## src/rtl/auto_scale_ctrl.sv

```systemverilog
// Automatic gain-shift controller for a 32->16 bit requantiser: tracks windowed peak |din|
// and derives the largest safe left shift (fast attack, slow release, manual override).
module auto_scale_ctrl #(
  parameter int WIN_LOG2  = 4,
  parameter int HEADROOM  = 1,
  parameter int SHIFT_MAX = 16
) (
  input  logic        clk,
  input  logic        rst_n,
  input  logic [31:0] din,
  input  logic        din_valid,
  input  logic        enable,
  input  logic [15:0] manual_coeff,
  output logic [15:0] scaled_coeff,
  output logic        coeff_update,
  output logic [31:0] peak_out,
  output logic        win_done
);

  localparam logic [WIN_LOG2-1:0] CNT_LAST = '1;

  logic [WIN_LOG2-1:0] cnt;
  logic [31:0]         peak;
  logic [31:0]         peak_lat;
  logic [31:0]         mag;
  logic [31:0]         peak_next;
  logic                c1_valid;
  logic                c2_valid;
  logic                first_win;
  logic [7:0]          target;
  logic [7:0]          target_next;
  logic [5:0]          lz;
  logic signed [7:0]   shift_raw;

  function automatic logic [5:0] count_lz(input logic [31:0] v);
    count_lz = 6'd32;
    for (int i = 0; i < 32; i++) begin
      if (v[i]) count_lz = 6'(31 - i);
    end
  endfunction

  // -2**31 has no positive twin, so it saturates to the largest positive magnitude
  always_comb begin
    mag = din;
    if (din[31]) mag = (din == 32'h8000_0000) ? 32'h7FFF_FFFF : (~din + 32'd1);
  end

  always_comb peak_next = (mag > peak) ? mag : peak;

  always_comb begin
    lz        = count_lz(peak_lat);
    shift_raw = $signed({2'b00, lz}) - 8'sd1 - 8'(HEADROOM);
    if (shift_raw < 8'sd0)
      target_next = 8'd0;
    else if (shift_raw > $signed(8'(SHIFT_MAX)))
      target_next = 8'(SHIFT_MAX);
    else
      target_next = 8'(shift_raw);
  end

  always_ff @(posedge clk or negedge rst_n) begin
    if (!rst_n) begin
      cnt          <= '0;
      peak         <= '0;
      peak_lat     <= '0;
      c1_valid     <= 1'b0;
      c2_valid     <= 1'b0;
      first_win    <= 1'b1;
      target       <= '0;
      scaled_coeff <= '0;
      coeff_update <= 1'b0;
      peak_out     <= '0;
      win_done     <= 1'b0;
    end else if (!enable) begin
      // Manual mode: measurement idle, pipeline flushed, next auto update loads directly
      cnt          <= '0;
      peak         <= '0;
      c1_valid     <= 1'b0;
      c2_valid     <= 1'b0;
      first_win    <= 1'b1;
      scaled_coeff <= manual_coeff;
      coeff_update <= 1'b0;
      win_done     <= 1'b0;
    end else begin
      c1_valid     <= 1'b0;
      c2_valid     <= 1'b0;
      coeff_update <= 1'b0;
      win_done     <= 1'b0;

      if (din_valid) begin
        if (cnt == CNT_LAST) begin
          peak_lat <= peak_next;
          peak     <= '0;
          cnt      <= '0;
          c1_valid <= 1'b1;
        end else begin
          peak <= peak_next;
          cnt  <= cnt + 1'b1;
        end
      end

      if (c1_valid) begin
        win_done <= 1'b1;
        peak_out <= peak_lat;
        target   <= target_next;
        c2_valid <= 1'b1;
      end

      if (c2_valid) begin
        coeff_update <= 1'b1;
        first_win    <= 1'b0;
        if (first_win)
          scaled_coeff <= {8'd0, target};
        else if ({8'd0, target} < scaled_coeff)
          scaled_coeff <= {8'd0, target};
        else if ({8'd0, target} > scaled_coeff)
          scaled_coeff <= scaled_coeff + 16'd1;
      end
    end
  end

endmodule
```

## config.mk

```make
export PLATFORM = asap7
export DESIGN_NAME = auto_scale_ctrl
export DESIGN_NICKNAME = d
export VERILOG_FILES = /design/src/rtl/auto_scale_ctrl.sv
export SDC_FILE = /design/constraint.sdc
export NUM_CORES = 1
export LEC_CHECK = 0
export BUFFER_PORTS_ARGS = -buffer_cell BUFx4_ASAP7_75t_R
export CELL_PAD_IN_SITES_DETAIL_PLACEMENT = 1
export CELL_PAD_IN_SITES_GLOBAL_PLACEMENT = 1
export CORE_ASPECT_RATIO = 1.2
export CORE_MARGIN = 1.5
export CORE_UTILIZATION = 53
export CORNER = BC
export CTS_BUF_LIST = BUFx8_ASAP7_75t_R
export CTS_CLUSTER_DIAMETER = 10
export CTS_CLUSTER_SIZE = 25
export DETAILED_ROUTE_END_ITERATION = 7
export GPL_TIMING_DRIVEN = 0
export MAX_ROUTING_LAYER = M5
export PLACE_DENSITY = 0.95
export SYNTH_ARGS = -nofsm -noshare
export SYNTH_HDL_FRONTEND = slang
export SYNTH_SLANG_ARGS = --single-unit
export TNS_END_PERCENT = 5
```

## constraint.sdc

```tcl
# times in ps, capacitances in fF
create_clock -name clk -period 1065 [get_ports clk]
set_clock_uncertainty 15 [all_clocks]
set_input_delay 0 -clock clk [delete_from_list [all_inputs] [get_ports clk]]
set_output_delay 0 -clock clk [all_outputs]
set_load 10 [all_outputs]
```

==> results.py, run 1 <==
metrics = {
    "logic_synthesis": {
        "synth.area.top_cells": "DFFASRHQNx1, AO221x1, NAND2x1, OAI21x1, OR3x1",
        "yosysSeqAreaShare": 0.344,
        "synth_ff_type": "DFFASRHQNx1",
        "synth.distinct_cells": 40,
        "async_reset_ff_frac": 1.00,
        "netlist.top_cell.by_area": "DFFASRHQNx1",
        "synth_area_um2": 138,
        "syn_avg_cell_area_um2": 0.133,
        "yosysWarnings": 1,
        "yosysTopAreaCellShare": 0.344,
        "ys_ff_latch": 125,
        "synth_cells": 1036,
    },
    "global_routing": {
        "grt_max_degree": 109,
        "grt.overflow.total": 0,
        "track_usage": 0.178,
        "grt_pass1_vias": 11600,
        "grt_pass1_wl_um": 6450,
    },
    "clock_tree": {
        "h-tree-depth": 4,
        "clock_latency_ps": 49,
        "path_clk_slew_ps": 11,
        "root_buffer": "BUFx8",
        "clock_sinks": 125,
        "cts_max_path_buffers": 2,
        "cts_tree": "built",
        "cts_buffers": 17,
        "ctsResizeCount": 0,
    },
    "critical_path": {
        "path_class": "primary input to flip-flop",
        "worstPathRequired_ps": 1082,
        "crit_arrival_ps": 414,
        "cp-end-kind": "flip-flop",
        "reg2reg_depth": 14,
        "crit_fanout": 10,
        "r2r_setup_slack_ps": 688,
        "critical_path.startpoint_type": "primary input",
        "reg2reg_from": "peak[21]",
        "regToRegEndpoint": "peak_lat[23]",
    },
    "die": {
        "design.die.area_um2": 366,
        "ios": 102,
        "fp.dieW_um": 17.7,
        "dieHeight_um": 20.6,
        "start_util": 0.542,
        "rows": 64,
        "core_um2": 254,
    },
    "sta": {
        "slew_headroom": 0.00924,
        "fmax_ghz": 2.52,
        "tns_ps": 0,
        "rsz0062_at_grt": "false",
        "slew_violations": 0,
        "min_period_ps": 397,
        "hold_violations": 5,
        "fin_crit_sh": 0.373,
        "setup_viol": 0,
        "whs_ps": -9.28,
        "tightest_slew_ps": 317,
    },
    "route": {
        "antenna_left": 0,
        "m3WireLength_um": 2450,
        "top_layer": "M5",
        "avgViaCountPerCell": 7.95,
        "first_pass_iters": 4,
        "drtIter0Drc": 280,
        "m2_length_um": 1330,
        "via_count": 12200,
        "drc": 0,
        "dr_wl_m4_um": 376,
        "wl_um": 4250,
        "wl_per_cell_um": 2.78,
    },
    "power_and_ir_drop": {
        "leakage_nw": 90.4,
        "max-vdd-ir-drop_uv": 1090,
        "power.density_nw_per_um2": 2750,
    },
    "final_layout": {
        "fillers": 2004,
        "syn_to_final_growth_pct": 22.8,
        "stdcell_count": 1531,
        "post-route-cell-area_um2": 169,
        "final_nets": 1443,
        "num_antenna_cells": 0,
        "final_core_util": 0.665,
        "layout-drive-gt1-share": 0.351,
    },
    "place": {
        "place_area_um2": 157,
        "dp_cells": 1385,
        "gp_congestion": 0.628,
        "port_buffers": 97,
        "post-dp-hpwl_um": 2800,
    },
    "outcome": {
        "violations": "hold timing",
        "status": "finished, violations left",
    },
    "run": {
        "cap_violations": 0,
    },
    "min_path": {
        "hold_class": "primary input to async pin",
    },
}
## worst max-delay path, cell delays in order
cell and delay, ps:
BUFx2 11, BUFx4 22, OR4x1 26, BUFx3 19, OR3x1 24, BUFx6f 18, BUFx12f 17, OA31x2 18
XNOR2x2 26, XNOR2x2 23, AND4x1 27, OAI22x1 12, OR5x1 40, OR4x1 40, BUFx3 25, OR3x1 26
OAI21x1 8, AO221x1 18
## routing by layer
layer / up-vias / global-route usage
M6: 0 / -
M7: - / -
M5: 0 / 0.0246
M1: 4296 / -
M2: 6826 / 0.270
M4: 92 / 0.0233
M3: 954 / 0.335
## layout by cell type (no fill, tap or decap), types with 51 or more instances in the layout
cell	count
BUFx2	172
INVx1	135
DFFASRHQNx1	125
TIEHIx1	125
BUFx4	97
NAND2x1	75
OR3x1	71
AO221x1	69
AO21x1	62
OAI21x1	56
OA21x2	54
NOR2x1	51
## worst max-delay path by stage
stage,startpoint,end,slack (ps),depth (start not counted)
floorplan,din[1],peak_lat[14],686,17
global placement,din[0],peak_lat[21],649,17
detailed placement,din[0],peak[22],645,17
CTS,din[0],peak[22],681,18
global route,din[0],peak[21],662,17
finish,din[0],peak_lat[22],668,18
## cell families (layout without fill, tap and decap cells)
group	count (synthesis)	count (layout)	synth area share
simple gates	333	333	0.229
xor+xnor	31	31	0.0361
fa+ha+maj	8	8	0.00763
other cells	1	125	0.000318
buf+inv	203	446	0.0864
compound gates	335	335	0.296
flops	125	125	0.344
## state kept, by name, indices dropped and copies added, names as in the netlist
signal and flops:
peak_out 32, peak 32, c2_valid 1, first_win 1, cnt 4, c1_valid 1, scaled_coeff 16, coeff_update 1
target 5, peak_lat 32
## Yosys cell counts (9+ instances only)
| library cell | instances |
|---|---|
| AOI21x1 | 10 |
| AND3x1 | 29 |
| OR4x1 | 16 |
| OA211x2 | 23 |
| OR3x1 | 71 |
| OA21x2 | 54 |
| OR2x2 | 21 |
| NAND3x1 | 10 |
| XNOR2x2 | 17 |
| AO21x1 | 62 |
| OA31x2 | 9 |
| XOR2x2 | 14 |
| NOR2x1 | 51 |
| AO221x1 | 69 |
| AND2x2 | 23 |
| OAI21x1 | 56 |
| INVx1 | 130 |
| NAND2x1 | 75 |
| AO22x1 | 16 |
| AND4x1 | 18 |
| BUFx2 | 57 |
| DFFASRHQNx1 | 125 |
## stage by stage
stage	setup WS, ps	power (W)
CTS	681	0.000458
finish	668	0.000464
detailed placement	645	0.000303
global route	662	0.000475
floorplan	686	0.000270
global placement	649	0.000300
## what timing repair did
item | in CTS | in global routing
setup buffers | 0 | 0
endpoints found under the hold margin | 162 | 0
hold buffers | 115 | 0
## power by group
part           leakage (nW)  internal (W)  switching, W
clock                  3.15     0.0000799     0.0000683
combinational          73.3     0.0000708     0.0000881
sequential             13.9      0.000141     0.0000154
total                  90.4      0.000292      0.000172
## cell type report
type / instances / area (µm²) / share of cell area
multi-input combinational: 707 / 78.3 / 0.463
sequential: 125 / 47.4 / 0.281
timing repair buffer: 212 / 18.3 / 0.108
buffer: 73 / 6.20 / 0.0367
inverter: 130 / 5.69 / 0.0337
tie: 125 / 5.47 / 0.0324
tap: 128 / 3.73 / 0.0221
clock buffer: 18 / 3.15 / 0.0186
clock inverter: 13 / 0.744 / 0.00440
(Power assumes the default switching activity.)
==> run 2, diff against run 1 <==
--- a/config.mk
+++ b/config.mk
@@ -10,7 +10,7 @@
 export CELL_PAD_IN_SITES_GLOBAL_PLACEMENT = 1
 export CORE_ASPECT_RATIO = 1.2
 export CORE_MARGIN = 1.5
-export CORE_UTILIZATION = 53
+export CORE_UTILIZATION = 45
 export CORNER = BC
 export CTS_BUF_LIST = BUFx8_ASAP7_75t_R
 export CTS_CLUSTER_DIAMETER = 10
@@ -18,7 +18,7 @@
 export DETAILED_ROUTE_END_ITERATION = 7
 export GPL_TIMING_DRIVEN = 0
 export MAX_ROUTING_LAYER = M5
-export PLACE_DENSITY = 0.95
+export PLACE_DENSITY = 0.89
 export SYNTH_ARGS = -nofsm -noshare
 export SYNTH_HDL_FRONTEND = slang
 export SYNTH_SLANG_ARGS = --single-unit
==> constraint.sdc (replaced) <==
# times in ps, capacitances in fF
create_clock -name clk -period 340 [get_ports clk]
set_clock_uncertainty 15 [all_clocks]
set_input_delay 0 -clock clk [delete_from_list [all_inputs] [get_ports clk]]
set_output_delay 0 -clock clk [all_outputs]
set_load 10 [all_outputs]
==> results.py, run 2 (same netlist as run 1, synthesis figures left out) <==
metrics = {
    "critical_path": {
        "critical_path.startpoint_type": "primary input",
        "worstPathRequired_ps": 356,
        "crit_fanout": 9,
        "crit_cells": 15,
        "crit_slowest_cell": "OR4x2",
        "cp-end-kind": "flip-flop",
        "path_class": "primary input to flip-flop",
        "reg2reg_depth": 14,
        "cp_common_cell": "OR3x1",
        "crit_path_max_incr_delay_ps": 48,
        "worstPathBufferInverterCount": 3,
        "crit_family": "simple AND/OR/NAND/NOR gates",
        "crit_arrival_ps": 376,
        "path_cells": "BUFx4, OR3x1, BUFx2, OR3x2, OR3x1, OA211x2, AOI21x1, XNOR2x2, OR3x1, OR5x1, OR4x2, BUFx6f, OR3x1, OAI21x1, AO221x1",
        "regToRegEndpoint": "peak_lat[10]",
        "reg2reg_from": "peak[21]",
        "r2r_setup_slack_ps": -14,
    },
    "final_layout": {
        "final_nets": 1473,
        "layout_commonest_cell": "BUFx2",
        "syn_to_final_growth_pct": 26.7,
        "layout-drive-gt1-share": 0.375,
        "biggestRegsByFlops": "peak x32, peak_lat x32, peak_out x32",
        "post-route-cell-area_um2": 174,
        "final_cell_mix": "BUFx2, INVx1, DFFASRHQNx1, TIEHIx1, BUFx4",
        "num_antenna_cells": 0,
    },
    "min_path": {
        "hold_class": "primary input to async pin",
    },
    "route": {
        "via_count": 11900,
        "drtIter0Drc": 329,
        "antenna_left": 0,
        "wl_per_cell_um": 2.52,
        "drc": 0,
        "first_pass_iters": 4,
        "avgViaCountPerCell": 7.54,
        "dr_wl_m4_um": 311,
        "m2_length_um": 1350,
        "wl_um": 3970,
        "m3WireLength_um": 2230,
    },
    "power_and_ir_drop": {
        "swShare": 0.361,
        "seqPwrFrac": 0.332,
        "power_w": 0.00148,
        "leakage_nw": 97.5,
        "p_switching_w": 0.000533,
        "max-vdd-ir-drop_uv": 4380,
        "p_comb_frac": 0.347,
        "p_int_w": 0.000942,
        "power.density_nw_per_um2": 8460,
        "power_frac_clock": 0.321,
    },
    "die": {
        "design.die.area_um2": 420,
        "rows": 70,
        "core_um2": 301,
        "start_util": 0.457,
        "fp.dieW_um": 19.0,
        "ios": 102,
        "dieHeight_um": 22.2,
    },
    "clock_tree": {
        "root_buffer": "BUFx8",
        "cts_buffers": 17,
        "cts_max_path_buffers": 2,
        "clock_latency_ps": 48,
        "clock_sinks": 125,
        "path_clk_slew_ps": 10,
        "cts_tree": "built",
        "h-tree-depth": 4,
    },
    "sta": {
        "setup_viol": 61,
        "hold_violations": 3,
        "min_period_ps": 360,
        "rsz0062_at_grt": "true",
        "whs_ps": -2.97,
        "slew_headroom": 0.282,
        "slew_violations": 0,
        "layout_setup_ws_ps": -20.0,
        "tightest_slew_ps": 230,
        "fin_crit_sh": 1.06,
        "fmax_ghz": 2.78,
    },
    "global_routing": {
        "grt_pass1_wl_um": 6030,
        "grt_max_degree": 86,
        "grt.overflow.total": 0,
        "grt_pass1_vias": 11100,
        "track_usage": 0.146,
    },
    "place": {
        "post-dp-hpwl_um": 2770,
        "place_area_um2": 157,
        "port_buffers": 97,
        "gp_congestion": 0.634,
        "pre_cts_ws_ps": -78.3,
    },
    "run": {
        "cap_violations": 0,
    },
    "outcome": {
        "status": "finished, violations left",
        "violations": "hold timing, setup timing",
    },
}
-- run 2: cell count changes in the layout (fill, tap and decap cells not counted), moves of 4 or more --
cell,delta
BUFx2,-5
BUFx12f,+4
BUFx4f,+5
BUFx3,+19
BUFx4,-10
INVx3,-4
BUFx6f,+17
INVx2,+4
-- run 2: metal layers --
layer | track usage | up-vias | share of wire
M3 | 0.267 | 725 | 0.56
M2 | 0.227 | 6716 | 0.34
M6 | - | 0 | 0
M4 | 0.0215 | 69 | 0.078
M5 | 0.0190 | 0 | 0.019
M1 | - | 4355 | -
M7 | - | - | 0
-- run 2: repair_timing --
action,4_1_cts,5_1_grt
endpoints found under the hold margin,182,1
pin swaps,45,31
hold buffers,118,1
setup buffers,13,9
endpoints found under the setup margin,62,71
gates resized for setup,54,16
gates cloned,5,0
-- run 2: per-stage QoR --
| step | TNS [ps] | util | cells |
|---|---|---|---|
| detailed placement | -4714 | 0.522 | 1397 |
| global route | -1079 | 0.579 | 1573 |
| global placement | -4544 | 0.522 | 1397 |
| floorplan | -1955 | - | 1160 |
| finish | -895 | 0.579 | 1573 |
| CTS | -536 | 0.575 | 1564 |
-- run 2: worst reg2reg max path: cells and delay by family (launching register included) --
family,cells,stage delay (ps)
simple gates,6,172
buf+inv,3,50
compound gates,5,59
flops,1,42
-- run 2: how the worst max path moves through the flow --
stage	slack [ps]	from	endpoint
floorplan	-32	din[1]	peak_lat[14]
global placement	-76	din[0]	peak[1]
detailed placement	-78	din[0]	peak[24]
CTS	-14	din[3]	peak_lat[25]
global route	-24	din[11]	peak_lat[10]
finish	-20	din[18]	peak_lat[10]
-- run 2: area by class of cell --
cell class | instances | area, µm²
plain buffers | 72 | 6.97
clock buffers | 19 | 3.32
clock inverters | 12 | 0.685
fillers | 2228 | 127
inverters | 130 | 5.74
multi-input cells | 707 | 78.8
flip-flops and latches | 125 | 47.4
well taps | 140 | 4.08
tie cells | 125 | 5.47
repair buffers | 243 | 21.9
-- run 2: power groups by stage --
stage	clock network, W	logic, W	registers, W
after CTS	0.000472	0.000498	0.000488
after global routing	0.000491	0.000530	0.000492
after floorplan	0	0.000358	0.000487
after detailed placement	0	0.000452	0.000496
after global placement	0	0.000446	0.000495
final	0.000474	0.000512	0.000489
==> run 3, diff against run 2 <==
--- a/config.mk
+++ b/config.mk
@@ -10,15 +10,15 @@
 export CELL_PAD_IN_SITES_GLOBAL_PLACEMENT = 1
 export CORE_ASPECT_RATIO = 1.2
 export CORE_MARGIN = 1.5
-export CORE_UTILIZATION = 45
+export CORE_UTILIZATION = 44
 export CORNER = BC
-export CTS_BUF_LIST = BUFx8_ASAP7_75t_R
+export CTS_BUF_LIST = BUFx16f_ASAP7_75t_R
 export CTS_CLUSTER_DIAMETER = 10
 export CTS_CLUSTER_SIZE = 25
 export DETAILED_ROUTE_END_ITERATION = 7
 export GPL_TIMING_DRIVEN = 0
 export MAX_ROUTING_LAYER = M5
-export PLACE_DENSITY = 0.89
+export PLACE_DENSITY = 0.87
 export SYNTH_ARGS = -nofsm -noshare
 export SYNTH_HDL_FRONTEND = slang
 export SYNTH_SLANG_ARGS = --single-unit
==> results.py, run 3 (same netlist as run 1, synthesis figures left out) <==
metrics = {
    "clock_tree": {
        "h-tree-depth": 4,
        "clock_sinks": 125,
        "path_clk_slew_ps": 9,
        "cts_tree": "built",
        "cts_max_path_buffers": 2,
        "root_buffer": "BUFx16f",
        "clock_latency_ps": 49,
        "cts_buffers": 17,
    },
    "route": {
        "dr_wl_m4_um": 287,
        "wl_per_cell_um": 2.50,
        "m2_length_um": 1390,
        "avgViaCountPerCell": 7.55,
        "drtIter0Drc": 315,
        "via_count": 11900,
        "wl_um": 3930,
        "first_pass_iters": 4,
        "m3WireLength_um": 2190,
        "antenna_left": 0,
        "drc": 0,
    },
    "power_and_ir_drop": {
        "power.density_nw_per_um2": 9800,
        "max-vdd-ir-drop_uv": 6010,
        "power_w": 0.00173,
        "leakage_nw": 99.9,
    },
    "final_layout": {
        "seq_area_um2": 47.4,
        "stdcell_count": 1570,
        "num_antenna_cells": 0,
        "multi_input_area_um2": 78.7,
        "fillers": 2272,
        "syn_to_final_growth_pct": 28.1,
        "layout-drive-gt1-share": 0.370,
        "final_cell_mix": "BUFx2, INVx1, DFFASRHQNx1, TIEHIx1, BUFx4",
        "final_nets": 1468,
        "biggestRegsByFlops": "peak x32, peak_lat x32, peak_out x32",
        "final_core_util": 0.571,
        "layout_commonest_cell": "BUFx2",
    },
    "sta": {
        "whs_ps": -2.28,
        "slew_headroom": 0.636,
        "layout_setup_ws_ps": -26.3,
        "fmax_ghz": 2.73,
        "rsz0062_at_grt": "true",
        "fin_crit_sh": 1.08,
        "tightest_slew_ps": 116,
        "setup_viol": 62,
        "hold_violations": 14,
        "min_period_ps": 366,
        "slew_violations": 0,
    },
    "die": {
        "design.die.area_um2": 428,
        "rows": 71,
        "ios": 102,
        "start_util": 0.446,
        "fp.dieW_um": 19.1,
        "core_um2": 308,
        "dieHeight_um": 22.4,
    },
    "place": {
        "port_buffers": 97,
        "gp_congestion": 0.628,
        "dp_cells": 1399,
        "post-dp-hpwl_um": 2790,
    },
    "min_path": {
        "hold_class": "primary input to async pin",
    },
    "outcome": {
        "status": "finished, violations left",
        "violations": "hold timing, setup timing",
    },
    "global_routing": {
        "grt_pass1_wl_um": 5990,
        "grt.overflow.total": 0,
        "grt_max_degree": 116,
        "track_usage": 0.141,
        "grt_pass1_vias": 11100,
    },
    "critical_path": {
        "crit_fanout": 7,
        "path_class": "primary input to flip-flop",
        "crit_arrival_ps": 380,
        "critical_path.startpoint_type": "primary input",
        "cp-end-kind": "flip-flop",
        "worstPathRequired_ps": 354,
    },
    "run": {
        "cap_violations": 0,
    },
}
run 3: final cells by class:
| class | instances | share of cell area |
|---|---|---|
| Sequential cell | 125 | 0.269 |
| Buffer | 72 | 0.0390 |
| Timing Repair Buffer | 238 | 0.123 |
| Tie cell | 125 | 0.0310 |
| Tap cell | 142 | 0.0235 |
| Inverter | 130 | 0.0324 |
| Clock inverter | 14 | 0.00463 |
| Clock buffer | 17 | 0.0309 |
| Multi-Input combinational cell | 707 | 0.447 |
run 3: worst paths after layout:
path,from,to,slack (ps),cells past startpoint
worst max-delay path,din[11],peak_lat[19],-26,16
worst min-delay path,rst_n,peak_out[31],-2,5
worst max register to register,peak[21],peak_lat[19],-18,14
worst min register to register,first_win,first_win,25,1
max in group asynchronous,rst_n,first_win,198,6
min in group clk,din_valid,peak[31],4,5
run 3: layer usage:
layer / part of all wire / vias up / GRT usage
M6: 0 / 0 / -
M7: 0 / - / -
M2: 0.35 / 6759 / 0.231
M3: 0.56 / 692 / 0.251
M4: 0.073 / 61 / 0.0154
M1: - / 4346 / -
M5: 0.017 / 0 / 0.0197
run 3: through the flow:
step	hold WS [ps]	setup WS (ps)	TNS, ps	cell area, µm²
after floorplan	-40.8	-32.3	-1955	143
after global placement	3.27	-77.0	-4626	157
after detailed placement	3.77	-78.9	-4745	157
after CTS	0.524	-21.7	-813	175
after global routing	1.23	-33.0	-1448	176
final	-2.28	-26.3	-1109	176
run 3: critical path, cell delays in order:
cell      delay, ps
BUFx6f           10
OR5x1            36
OR3x1            24
BUFx6f           17
BUFx12f          15
OA31x2           18
XOR2x2           29
AND4x1           24
AOI221x1         13
OR3x1            25
OR5x1            40
OR4x2            49
BUFx6f           22
OR3x1            25
OAI21x1           7
AO221x1          18
run 3: what timing repair did:
action / 4_1_cts / 5_1_grt
gates cloned: 3 / 0
hold buffers: 115 / 2
setup buffers: 17 / 3
pin swaps: 45 / 27
hold endpoints to repair: 164 / 47
setup endpoints to repair: 62 / 71
gates resized for setup: 44 / 9
run 3: report_power, final:
group          internal, W  switching, W  leakage [nW]
Clock             0.000469      0.000261          6.00
Combinational     0.000235      0.000272          79.9
Sequential        0.000444     0.0000469          13.9
Total              0.00115      0.000580          99.9
